**config.mk**
```make
export PLATFORM = ihp-sg13g2
export DESIGN_NAME = reorder_buffer
export DESIGN_NICKNAME = d
export VERILOG_FILES = /design/src/rtl/reorder_buffer_pkg.sv /design/src/rtl/reorder_buffer.sv
export SDC_FILE = /design/constraint.sdc
export NUM_CORES = 1
export LEC_CHECK = 0
export ABC_AREA = 1
export BUFFER_PORTS_ARGS = -buffer_cell sg13g2_buf_4
export CAP_MARGIN = 20
export CORE_UTILIZATION = 30
export DETAILED_ROUTE_END_ITERATION = 8
export GPL_ROUTABILITY_DRIVEN = 0
export GPL_TIMING_DRIVEN = 0
export PLACE_DENSITY = 0.51
export SLEW_MARGIN = 20
export SYNTH_ARGS = -nofsm -noshare
export SYNTH_HDL_FRONTEND = slang
export SYNTH_SLANG_ARGS = --single-unit
export TNS_END_PERCENT = 100
```
**constraint.sdc**
```tcl
create_clock -name clk -period 1.8 [get_ports clk]
set_input_delay 0.36 -clock clk [delete_from_list [all_inputs] [get_ports clk]]
set_output_delay 0.36 -clock clk [all_outputs]
set_load 0.03 [all_outputs]
```
**src/rtl/reorder_buffer_pkg.sv**
```systemverilog
// Shared types and constants for the reorder buffer, free list and branch stack.
package reorder_buffer_pkg;

   localparam int ROB_SIZE   = 32;
   localparam int ROB_PTR_W  = $clog2(ROB_SIZE);
   localparam int PHYS_REG_W = 6;

   typedef logic [PHYS_REG_W-1:0] phys_reg_t;
   typedef logic [ROB_PTR_W-1:0]  rob_ptr_t;
   // One extra bit so an occupancy of exactly ROB_SIZE is representable.
   typedef logic [ROB_PTR_W:0]    rob_cnt_t;

   localparam phys_reg_t PHYS_ZERO_REG = '0;
   localparam rob_cnt_t  ROB_FULL_CNT  = rob_cnt_t'(ROB_SIZE);

   // Retire count encoding doubles as the numeric count.
   typedef enum logic [1:0] {
      RET_NONE = 2'b00,
      RET_ONE  = 2'b01,
      RET_TWO  = 2'b10
   } ret_cnt_e;

   typedef struct packed {
      phys_reg_t tag;
      phys_reg_t tag_old;
      logic      done;
   } rob_entry_t;

   localparam rob_entry_t ENTRY_RESET = '{tag: PHYS_ZERO_REG, tag_old: PHYS_ZERO_REG, done: 1'b0};

   // In-order retire selection: the second slot may only retire behind the first.
   function automatic ret_cnt_e rob_retire_sel(input rob_cnt_t count,
                                               input logic     done_head,
                                               input logic     done_next);
      logic r0;
      logic r1;
      r0 = (count != '0) && done_head;
      r1 = r0 && (count >= rob_cnt_t'(2)) && done_next;
      if (r1)      return RET_TWO;
      else if (r0) return RET_ONE;
      else         return RET_NONE;
   endfunction

endpackage

```
**src/rtl/reorder_buffer.sv**
```systemverilog
// 2-way dispatch / 2-way in-order retire reorder buffer with mispredict tail rollback.
module reorder_buffer
   import reorder_buffer_pkg::*;
(
   input  logic                  clk,
   input  logic                  reset,
   input  logic      [1:0]       haz_nDispatched,
   input  phys_reg_t [1:0]       disp_tag,
   input  phys_reg_t [1:0]       disp_tagOld,
   input  logic      [1:0]       cdb_valid,
   input  rob_ptr_t  [1:0]       cdb_robIdx,
   input  logic                  br_pred_wrong,
   input  rob_ptr_t              bs_recov_rob_tail,
   output rob_ptr_t  [1:0]       rob_dispIdx,
   output rob_ptr_t              rob_tail,
   output rob_cnt_t              rob_availableSlots,
   output phys_reg_t [1:0]       rob_retireTag,
   output phys_reg_t [1:0]       rob_retireTagOld,
   output logic      [1:0]       rob_nRetired
);

   rob_entry_t entries_q [ROB_SIZE];
   rob_entry_t entries_d [ROB_SIZE];
   rob_ptr_t   head_q, head_d;
   rob_ptr_t   tail_q, tail_d;
   rob_cnt_t   count_q, count_d;

   ret_cnt_e   ret_sel;
   logic [1:0] n_ret;
   rob_ptr_t   head_p1;
   rob_ptr_t   recov_span;

   // Retire selection and retire-port data, straight from registered state.
   always_comb begin
      head_p1             = head_q + rob_ptr_t'(1);
      ret_sel             = rob_retire_sel(count_q, entries_q[head_q].done, entries_q[head_p1].done);
      n_ret               = ret_sel;
      rob_nRetired        = n_ret;
      rob_retireTag[0]    = entries_q[head_q].tag;
      rob_retireTag[1]    = entries_q[head_p1].tag;
      rob_retireTagOld[0] = entries_q[head_q].tag_old;
      rob_retireTagOld[1] = entries_q[head_p1].tag_old;
      rob_dispIdx[0]      = tail_q;
      rob_dispIdx[1]      = tail_q + rob_ptr_t'(1);
      rob_tail            = tail_q;
      rob_availableSlots  = ROB_FULL_CNT - count_q;
   end

   // Pointer and occupancy update, including mispredict rollback of the tail.
   always_comb begin
      head_d     = head_q + rob_ptr_t'(n_ret);
      recov_span = bs_recov_rob_tail - head_d;
      if (br_pred_wrong) begin
         tail_d  = bs_recov_rob_tail;
         // Branch is still resident, so a zero span can only mean a full buffer.
         count_d = (recov_span == '0) ? ROB_FULL_CNT : {1'b0, recov_span};
      end else begin
         tail_d  = tail_q + rob_ptr_t'(haz_nDispatched);
         count_d = count_q + rob_cnt_t'(haz_nDispatched) - rob_cnt_t'(n_ret);
      end
   end

   // Entry array update: CDB sets done, then allocation overwrites (and clears done).
   always_comb begin
      // NOTE: combinational blocks take a full default copy first and use blocking
      // assignments, so every element has a value on every path and no latch forms.
      entries_d = entries_q;
      for (int l = 0; l < 2; l++) begin
         if (cdb_valid[l]) entries_d[cdb_robIdx[l]].done = 1'b1;
      end
      if (!br_pred_wrong) begin
         for (int s = 0; s < 2; s++) begin
            if (2'(s) < haz_nDispatched) begin
               entries_d[tail_q + rob_ptr_t'(s)] = '{tag: disp_tag[s], tag_old: disp_tagOld[s], done: 1'b0};
            end
         end
      end
   end

   // State registers with asynchronous active-low reset.
   always_ff @(posedge clk or negedge reset) begin
      if (!reset) begin
         head_q  <= '0;
         tail_q  <= '0;
         count_q <= '0;
         // NOTE: the entry array is reset because the retire ports always drive
         // entry contents and must read as zero after reset.
         for (int i = 0; i < ROB_SIZE; i++) entries_q[i] <= ENTRY_RESET;
      end else begin
         head_q  <= head_d;
         tail_q  <= tail_d;
         count_q <= count_d;
         for (int i = 0; i < ROB_SIZE; i++) entries_q[i] <= entries_d[i];
      end
   end

   // Hazard unit must never over-dispatch.
   a_disp_legal : assert property (@(posedge clk) disable iff (!reset)
      !br_pred_wrong |-> (haz_nDispatched != 2'b11) &&
                         (rob_cnt_t'(haz_nDispatched) <= rob_availableSlots));

endmodule

```
### Yosys cells after proc, flatten, opt, wreduce, memory -nomap -nowiden

Index checks and enable logic that the tools add are counted.

| storage, ports and cells | value |
|---|---|
| word-level logic and storage cells | 164 |
| bits in registers | 432 |
| output and inout port bits | 47 |

| cells by class | value |
|---|---|
| mux-type cells | 29 |
| add/subtract/negate cells | 8 |
| order comparisons | 13 |
| bitwise logic cells | 6 |
| reduce and logical (&&, ||, !) cells | 9 |

Operator list:

| kind | count |
|---|---|
| 416-bit 2-to-1 mux | 6 |
| 416-bit bitwise mux | 4 |
| 13-bit demux with 5-bit select | 4 |
| 13-bit binary-select mux with 5-bit select | 2 |
| 13-bit 2-to-1 mux | 6 |
| 6-bit greater-or-equal comparator, second input constant | 6 |
| 5-bit inverter with 6-bit output | 6 |
| 6-bit by 1-bit < comparator with 1-bit output, second input constant | 4 |
| 6-bit 2-to-1 mux | 2 |
| 5-bit by 1-bit adder with 5-bit output, second input constant | 2 |
| 5-bit by 2-bit adder with 5-bit output | 2 |
| 1-bit logical AND | 7 |
| 6-bit by 2-bit adder with 6-bit output | 1 |
| 6-bit by 2-bit greater-or-equal comparator with 1-bit output, second input constant | 1 |
| 6-bit nonzero test | 1 |
| 6-bit by 2-bit subtractor with 6-bit output | 1 |
| 6-bit subtractor, first input constant | 1 |
| 5-bit logical NOT | 1 |
| 5-bit 2-to-1 mux | 1 |
| 5-bit subtractor | 1 |
| 1-bit by 2-bit < comparator with 1-bit output, first input constant | 2 |
| 1-bit 2-to-1 mux | 3 |
| 2-bit 2-to-1 mux | 1 |

### Longest topological paths before layout

Gate-level depths: netlist (run 1).

| logic depth | value |
|---|---|
| depth after elaboration | 15 |
| gate-level depth with buffers | 26 |

### Least setup slack after synthesis (run 1)

Ideal clock, no wire load.

| timing path | value |
|---|---|
| path kind | register -> register |
| from | register head_q[0] |
| to | register count_q[5] |
| path slack | -0.172 ns |
| required time | 1.683 ns |
| clock period less this slack | 1.972 ns |
| buffers on the path | 4 |
| arrival | 1.855 ns |
| cell stages (with the launch flop) | 21 |
| path through | dfrbpq_1 > buf_8 > nand2_1 > buf_4 > nor2_2 > xnor2_1 > buf_8 > nand3_1 > nand2_1 > nor2b_2 > buf_8 > o21ai_1 > nor2_2 > xnor2_1 > nor2_1 > nand2b_1 > xnor2_1 > nand4_1 > nor2_2 > nand2_2 > nand2_2 |

| between the ends | value |
|---|---|
| longest elaborated chain between the ends | 13 |

RTL lines:

| item | RTL line | source |
|---|---|---|
| start: declaration | reorder_buffer.sv:24 | `rob_ptr_t head_q, head_d;` |
| start signal: assignment | reorder_buffer.sv:83 | `head_q <= '0;` |
| start signal: assignment | reorder_buffer.sv:90 | `head_q <= head_d;` |
| parallel branches: the longest is 12 deep, another holds 5-bit by 1-bit adder with 5-bit output | - |  |
| 6-bit 2-to-1 mux * | reorder_buffer.sv:53 | `if (br_pred_wrong) begin` |
| named net count_d[5] | reorder_buffer.sv:26 | `rob_cnt_t count_q, count_d;` |
| end signal: assignment | reorder_buffer.sv:92 | `count_q <= count_d;` |
| end: declaration | reorder_buffer.sv:26 |  |

Mark *: on every way through the listed nets, which the timed path passes. The select of a mux whose other input is x is not followed.

==> summary.md, run 1 <==
| Metric | Value |
|---|---|
| Distinct cells, synth | 31 |
| Count of final setup violators | between 90 and 100 |
| Worst slew pin tran | between 500 and 600 ps |
| # placed instances | a little over 4000 |
| CTS tree | done |
| Cell count after synthesis | between 3000 and 4000 |
| Setup CP Type | register to output port |
| Synth top area share | 0.416 |
| Crit start category | register |
| Core area | about 170000 µm² |
| Io pins | between 90 and 100 |
| Register area share after synthesis | 0.416 |
| Reg2Reg Depth | 26 |
| Cell taking the most area after synthesis | dfrbpq_1 |
| Peak supply drop | 37.5 mV |
| Worst-path fanout max | 7 |
| Clock Skews | ~13 ps |
| Die Y | ~450 µm |
| Worst R2R Setup Slack | -860 ps |
| Reg-to-reg critical path endpoint | count_q[5] |
| Cell area after synthesis | slightly above 50000 µm² |
| Leak | 6.94 µW |
| DP Wirelength | 213000 µm |
| Mean post-synth cell area | roughly 14 µm² |
| Commonest cells after routing, fill and taps aside | buf_1, dfrbpq_1, a22oi_1, a21oi_1, nor2_1 |
| ANT nets after route | 0 |
| First-pass GRT wire length | between 300000 and 400000 µm |
| Syn Nets | 3652 |
| Ys Warns | 1 |
| CTS root buf | buf_16 |
| Setup crit end | rob_retireTagOld[2] |
| WL final | around 270000 µm |
| WL/cell | roughly 63 µm |
| Fmax | approximately 0.33 GHz |
| Critical Path RT | 1440 ps |
| Worst-path clk slew | 30 ps |
| Max-cap violations | 0 |
| Relative slew slack | 0.773 |
| Post-DP Area | 54800 µm² |
| DRC | 0 |
| Fin. max-slew vios | 0 |
| ANT cells | 0 |
| Commonest non-fill, non-tap cell in the layout | buf_1 |
| R2R Path Start | head_q[1] |
| RSZ-0062 raised after global routing | yes |
| Final #Nets | about 4300 |
| Dominant cells by area after synthesis | dfrbpq_1, mux2_1, a22oi_1 |
| Yosys reg bits | between 400 and 500 |
| Via count | 35139 |
| Finished Cell Area | between 60000 and 70000 µm² |
| Vias per inst | 8.23 |
| Worst setup EP type | output port |
| Initial DRC Count | around 5000 |
| Gr usage total | 0.167 |
| Post-route minimum period | roughly 3000 ps |
| Total gr overflow | 0 |
| Initial Utilization | 0.303 |
| Hold Fails Final Rpt | 0 |
| Failing checks | setup timing |
| Status | finished with violations |
| CTS H-tree depth | 3 |
| Non-Filler Instances | between 4000 and 5000 |
| Final worst slack | -1230 ps |
| Core Util, Final | 0.380 |
| Crit path DAT | roughly 2700 ps |
| CTS Buf Count | 63 |
| DIE AREA | around 200000 µm² |
| Rows | around 110 |
| Antenna violations before repair | 1 |
| Pin count of the biggest net entering global routing | 9 |
| Hold crit path type | input port to register |
| Power per cell area | between 900 and 1000 nW/µm² |
| Min Hold Slack | around 230 ps |
| Layout cell share with drive strength beyond 1 | 0.161 |
| Fill cells | around 11000 |
| Synthesis-to-layout area growth | 25.4% |
| Max-fanout violation count | 0 |
| Final Cycle Share | 1.68 |
| N_taps | 0 |
| Total iterations of the first detailed-routing run | 5 |
| Chip Width | ~450 µm |
| Clock sink count | 432 |
| Worst Setup SP | head_q[1] |
| Worst-Skew Late Latency | about 310 ps |
| PortBufs | just over 60 |
| Vias in the first global route | 32170 |
| Total power | about 60000 µW |
| Worst-case clock buffer depth | 3 |
-- timing repair --
| action | 4_1_cts | 5_1_grt |
|---|---|---|
| gates resized for setup | 753 | 150 |
| setup buffers | 85 | 72 |
| pin swaps | 105 | 99 |
| endpoints found under the setup margin | 466 | 322 |
| hold buffers | 0 | 0 |
-- metrics by stage --
stage               TNS, ps  worst slack, ps
global route         -33480            -1100
global placement    -964790            -2140
floorplan              -432             -162
finish               -30850            -1230
CTS                  -29150            -1130
detailed placement  -344940            -1970
-- routing by layer --
| layer | up-vias | routed length (µm) | track usage |
|---|---|---|---|
| Metal2 | 16349 | 90000 | 0.308 |
| Metal4 | 950 | 46900 | 0.0708 |
| Metal3 | 3505 | 116000 | 0.268 |
| Metal1 | 14335 | - | - |
| Metal5 | - | 15600 | 0.0270 |
-- final cells by class --
cell class              count  area (µm²)  area share
multi-input cells        2524       25500       0.400
flip-flops and latches    432       21200       0.332
repair buffers            612        8150       0.128
plain buffers             401        4600      0.0720
clock buffers              65        2950      0.0462
inverters                 235        1420      0.0222
-- cells in the mapped netlist, drive strengths merged --
library cell  number
inv              235
nor4               7
and3               1
o21ai            312
nand4             15
and2              22
a22oi            394
nand2b             5
mux2             238
xnor2             18
xor2               8
a21o               3
nor2b             18
a221oi            55
a21oi            408
nor3              50
nand2            353
dfrbpq           432
nand3            257
nor2             360
buf              415
-- sequential cells by signal (all words and copies together), names as in the netlist --
signal / flops
count_q: 6
entries_q: 416
head_q: 5
rob_tail: 5
-- how the worst min path moves through the flow --
| stage | from | endpoint | slack (ps) | cells after the start |
|---|---|---|---|---|
| floorplan | entries_q[404] | entries_q[404] | 280 | 2 |
| global placement | entries_q[106] | entries_q[106] | 290 | 2 |
| detailed placement | entries_q[226] | entries_q[226] | 300 | 2 |
| CTS | bs_recov_rob_tail[2] | rob_tail[2] | 170 | 3 |
| global route | bs_recov_rob_tail[4] | rob_tail[4] | 160 | 3 |
| finish | bs_recov_rob_tail[4] | rob_tail[4] | 230 | 3 |
-- where the power goes --
part	internal, µW	switching, µW
Sequential	18800	3190
Clock	5250	3230
Combinational	12000	17500
Total	36000	23900
-- worst max-delay path, stage by stage (launching register included) --
cell,delay [ps]
dfrbpq_1,180
buf_8,80
buf_16,80
inv_16,30
nor2_2,30
buf_8,80
buf_16,70
buf_16,70
buf_16,70
buf_1,80
buf_4,100
a221oi_1,340
a22oi_1,250
a221oi_1,410
a22oi_1,320
buf_4,170
-- kinds of logic (layout without fill, tap and decap cells) --
family | after synthesis | count (layout) | synth area share
AO/OA/AOI/OAI | 1172 | 1172 | 0.229
XOR/XNOR | 26 | 26 | 0.00741
buffers and inverters | 650 | 1313 | 0.0924
flip-flops | 432 | 432 | 0.416
multiplexers | 238 | 238 | 0.0848
AND/OR/NAND/NOR | 1088 | 1088 | 0.170
Power figures use the tool's default switching activity.
==> run 2: changes to the inputs <==
--- a/config.mk
+++ b/config.mk
@@ -8,11 +8,12 @@
 export ABC_AREA = 1
 export BUFFER_PORTS_ARGS = -buffer_cell sg13g2_buf_4
 export CAP_MARGIN = 20
-export CORE_UTILIZATION = 30
+export CORE_UTILIZATION = 57
+export CTS_CLUSTER_DIAMETER = 80
 export DETAILED_ROUTE_END_ITERATION = 8
 export GPL_ROUTABILITY_DRIVEN = 0
 export GPL_TIMING_DRIVEN = 0
-export PLACE_DENSITY = 0.51
+export PLACE_DENSITY = 0.84
 export SLEW_MARGIN = 20
 export SYNTH_ARGS = -nofsm -noshare
 export SYNTH_HDL_FRONTEND = slang
==> constraint.sdc (replaced) <==
create_clock -name clk -period 1.8 [get_ports clk]
set_input_delay 0.54 -clock clk [delete_from_list [all_inputs] [get_ports clk]]
set_output_delay 0.54 -clock clk [all_outputs]
set_load 0.03 [all_outputs]
==> run 2 against run 1 <==
Compared with the run above: the run ends with DRC, setup timing unresolved; power is 3.4% higher; first-iteration DRC count increased by 130%; final area rose by 1.0%; core utilization is 35 points higher; sequential share of layout area fell by 0.34 points; via count increased by 18%; sequential cell count is the same; sequential power is 3% higher; register-to-register slack got worse by 100 ps; hold slack better by 94 ps; clock skew up 29 ps; final cell count is 0.70% higher; critical path type unchanged; largest cell class unchanged.
==> summary.md, run 2 (synthesis gave the netlist of run 1 again) <==
| Metric | Value |
|---|---|
| Status | finished with violations |
| Failing checks | DRC, setup timing |
| PortBufs | 62 (unchanged) |
| Final #Nets | 4342 (+0.63%) |
| Critical Path RT | 1260 ps (-180 ps) |
| Worst setup EP type | output port |
| Reg area | 21200 µm² (about the same) |
| Gr usage total | 0.273 (+0.107) |
| Power per cell area | 962 nW/µm² (+2.4%) |
| WHS Path Cells | 2 (-1) |
| Setup TNS | -74860 ps (-44010 ps) |
| Clock Skews | 41.6 ps (+29.0 ps) |
| Vias per inst | 9.61 (+17%) |
| Initial Utilization | 0.578 (+0.275) |
| Setup CP Type | register to output port |
| Final Cycle Share | 1.78 (+0.0976) |
| Fin. max-slew vios | 0 (unchanged) |
| Clock sink count | 432 (unchanged) |
| Die Y | 334 µm (-25%) |
| Commonest cells after routing, fill and taps aside | buf_1, dfrbpq_1, a22oi_1, a21oi_1, nor2_1 |
| CTS Buf Count | 64 (+1.6%) |
| First-pass GRT wire length | 323000 µm (-5.4%) |
| Multi-input logic area | 25600 µm² (+0.21%) |
| Fmax | 0.312 GHz (-5.5%) |
| Antenna violations before repair | 1 (unchanged) |
| Max incr delay on CP | 440 ps (+30 ps) |
| N_taps | 0 (unchanged) |
| DIE AREA | 111000 µm² (-44%) |
| Max-fanout violation count | 0 (unchanged) |
| Io pins | 93 (unchanged) |
| Rows | 78 (-28%) |
| RSZ-0062 raised after global routing | yes |
| ANT nets after route | 0 (unchanged) |
| Hold buffer count at cts | 0 (unchanged) |
| Synthesis-to-layout area growth | 26.7% |
| Largest reg by FF count | entries_q |
| Crit path DAT | 2670 ps (about the same) |
| Relative slew slack | 0.747 (-0.0264) |
| Total iterations of the first detailed-routing run | 9 (+4) |
| CTS H-tree depth | 3 (unchanged) |
| Chip Width | 334 µm (-25%) |
| CTS root buf | buf_16 |
| Commonest non-fill, non-tap cell in the layout | buf_1 |
| Vias in the first global route | 34285 (+6.6%) |
| Worst-path fanout max | 8 (+1) |
| Hold Fails Final Rpt | 0 (unchanged) |
| Max reg flops | 416 (unchanged) |
| Final worst slack | -1410 ps (-176 ps) |
| Worst-Skew Late Latency | 360 ps (+50 ps) |
| Total power | 62000 µW (+3.4%) |
| DP Wirelength | 179000 µm (-16%) |
| Critical Path, Cell by Cell | buf_8 > buf_16 > buf_2 > nand3_1 > xnor2_1 > buf_4 > inv_4 > buf_4 > buf_8 > and2_1 > a21oi_1 > a22oi_1 > buf_4 |
| Most used cell, CP | buf_4 |
| Initial DRC Count | 11367 (+130%) |
| Layout cell share with drive strength beyond 1 | 0.167 (+0.00589) |
| Fill cells | 3421 (-68%) |
| Max-cap violations | 0 (unchanged) |
| WL final | 261000 µm (-2.7%) |
| Regs by FF count | entries_q: 416 flops, count_q: 6 flops |
| Pre-CTS WS | -1930 ps (+41.2 ps) |
| Crit start category | register |
| Peak supply drop | 37.0 mV (-1.4%) |
| Critical path's slowest cell | a22oi_1 |
| Min Hold Slack | 326 ps (+93.9 ps) |
| Worst-path clk slew | 30 ps (about the same) |
| Worst-case clock buffer depth | 3 (unchanged) |
| Pin count of the biggest net entering global routing | 9 (unchanged) |
| Hold crit path type | register to register |
| Worst slew pin tran | 635 ps (+66.3 ps) |
| Reg2Reg Depth | 25 (-3.8%) |
| Leak | 2.12 µW (-69%) |
| Total gr overflow | 0 (unchanged) |
| Via count | 41332 (+18%) |
| Post-route minimum period | 3210 ps (+176 ps) |
| Core area | 88000 µm² (-48%) |
| DRC | 1930 (+1930) |
| CTS tree | done |
| Count of final setup violators | 313 (+240%) |
| WL/cell | 60.8 µm (-3.3%) |
## run 2: layout make-up
cell class | count | area share
clock inverters | 2 | 0.000253
diodes | 1 | 0.0000844
inverters | 235 | 0.0215
flip-flops and latches | 432 | 0.328
plain buffers | 408 | 0.0790
multi-input cells | 2524 | 0.397
clock buffers | 66 | 0.0461
repair buffers | 631 | 0.128
## run 2: critical path, delay by kind of cell (launching register included)
family | cells | cell delay, ps
compound gates | 2 | 570
xor+xnor | 1 | 160
buf+inv | 8 | 1030
flops | 1 | 190
simple gates | 2 | 320
## run 2: stage by stage
step / instance area, µm² / utilization / cells
5_1_grt: 64500 / 0.733 / 4299
3_5_place_dp: 55100 / 0.626 / 4071
6_report: 64500 / 0.733 / 4299
3_3_place_gp: 52200 / 0.592 / 3668
4_1_cts: 62400 / 0.709 / 4224
2_1_floorplan: 51300 / - / 3606
## run 2: routing by layer
metal | wire, µm | vias to the layer above | track usage
Metal1 | - | 14402 | -
Metal2 | 73600 | 17139 | 0.478
Metal3 | 87500 | 6192 | 0.391
Metal4 | 63700 | 3599 | 0.166
Metal5 | 36500 | - | 0.0750
## run 2: worst paths after layout
kind,startpoint,slack [ps],endpoint
hold reg to reg,entries_q[0],330,entries_q[0]
setup reg to reg,head_q[0],-960,count_q[5]
max in group asynchronous,reset,60,entries_q[227]
min in group asynchronous,reset,690,entries_q[91]
setup / recovery,head_q[0],-1410,rob_retireTag[10]
hold / removal,entries_q[0],330,entries_q[0]
## run 2: report_power, final
part,internal (µW),switching (µW)
sequential,18800,3730
clock,5290,3140
combinational,12800,18300
total,36800,25200
## run 2: repair_timing
action / CTS / global route
resized for setup: 602 / 295
setup buffers: 100 / 90
pin swaps: 115 / 112
endpoints found under the setup margin: 466 / 491
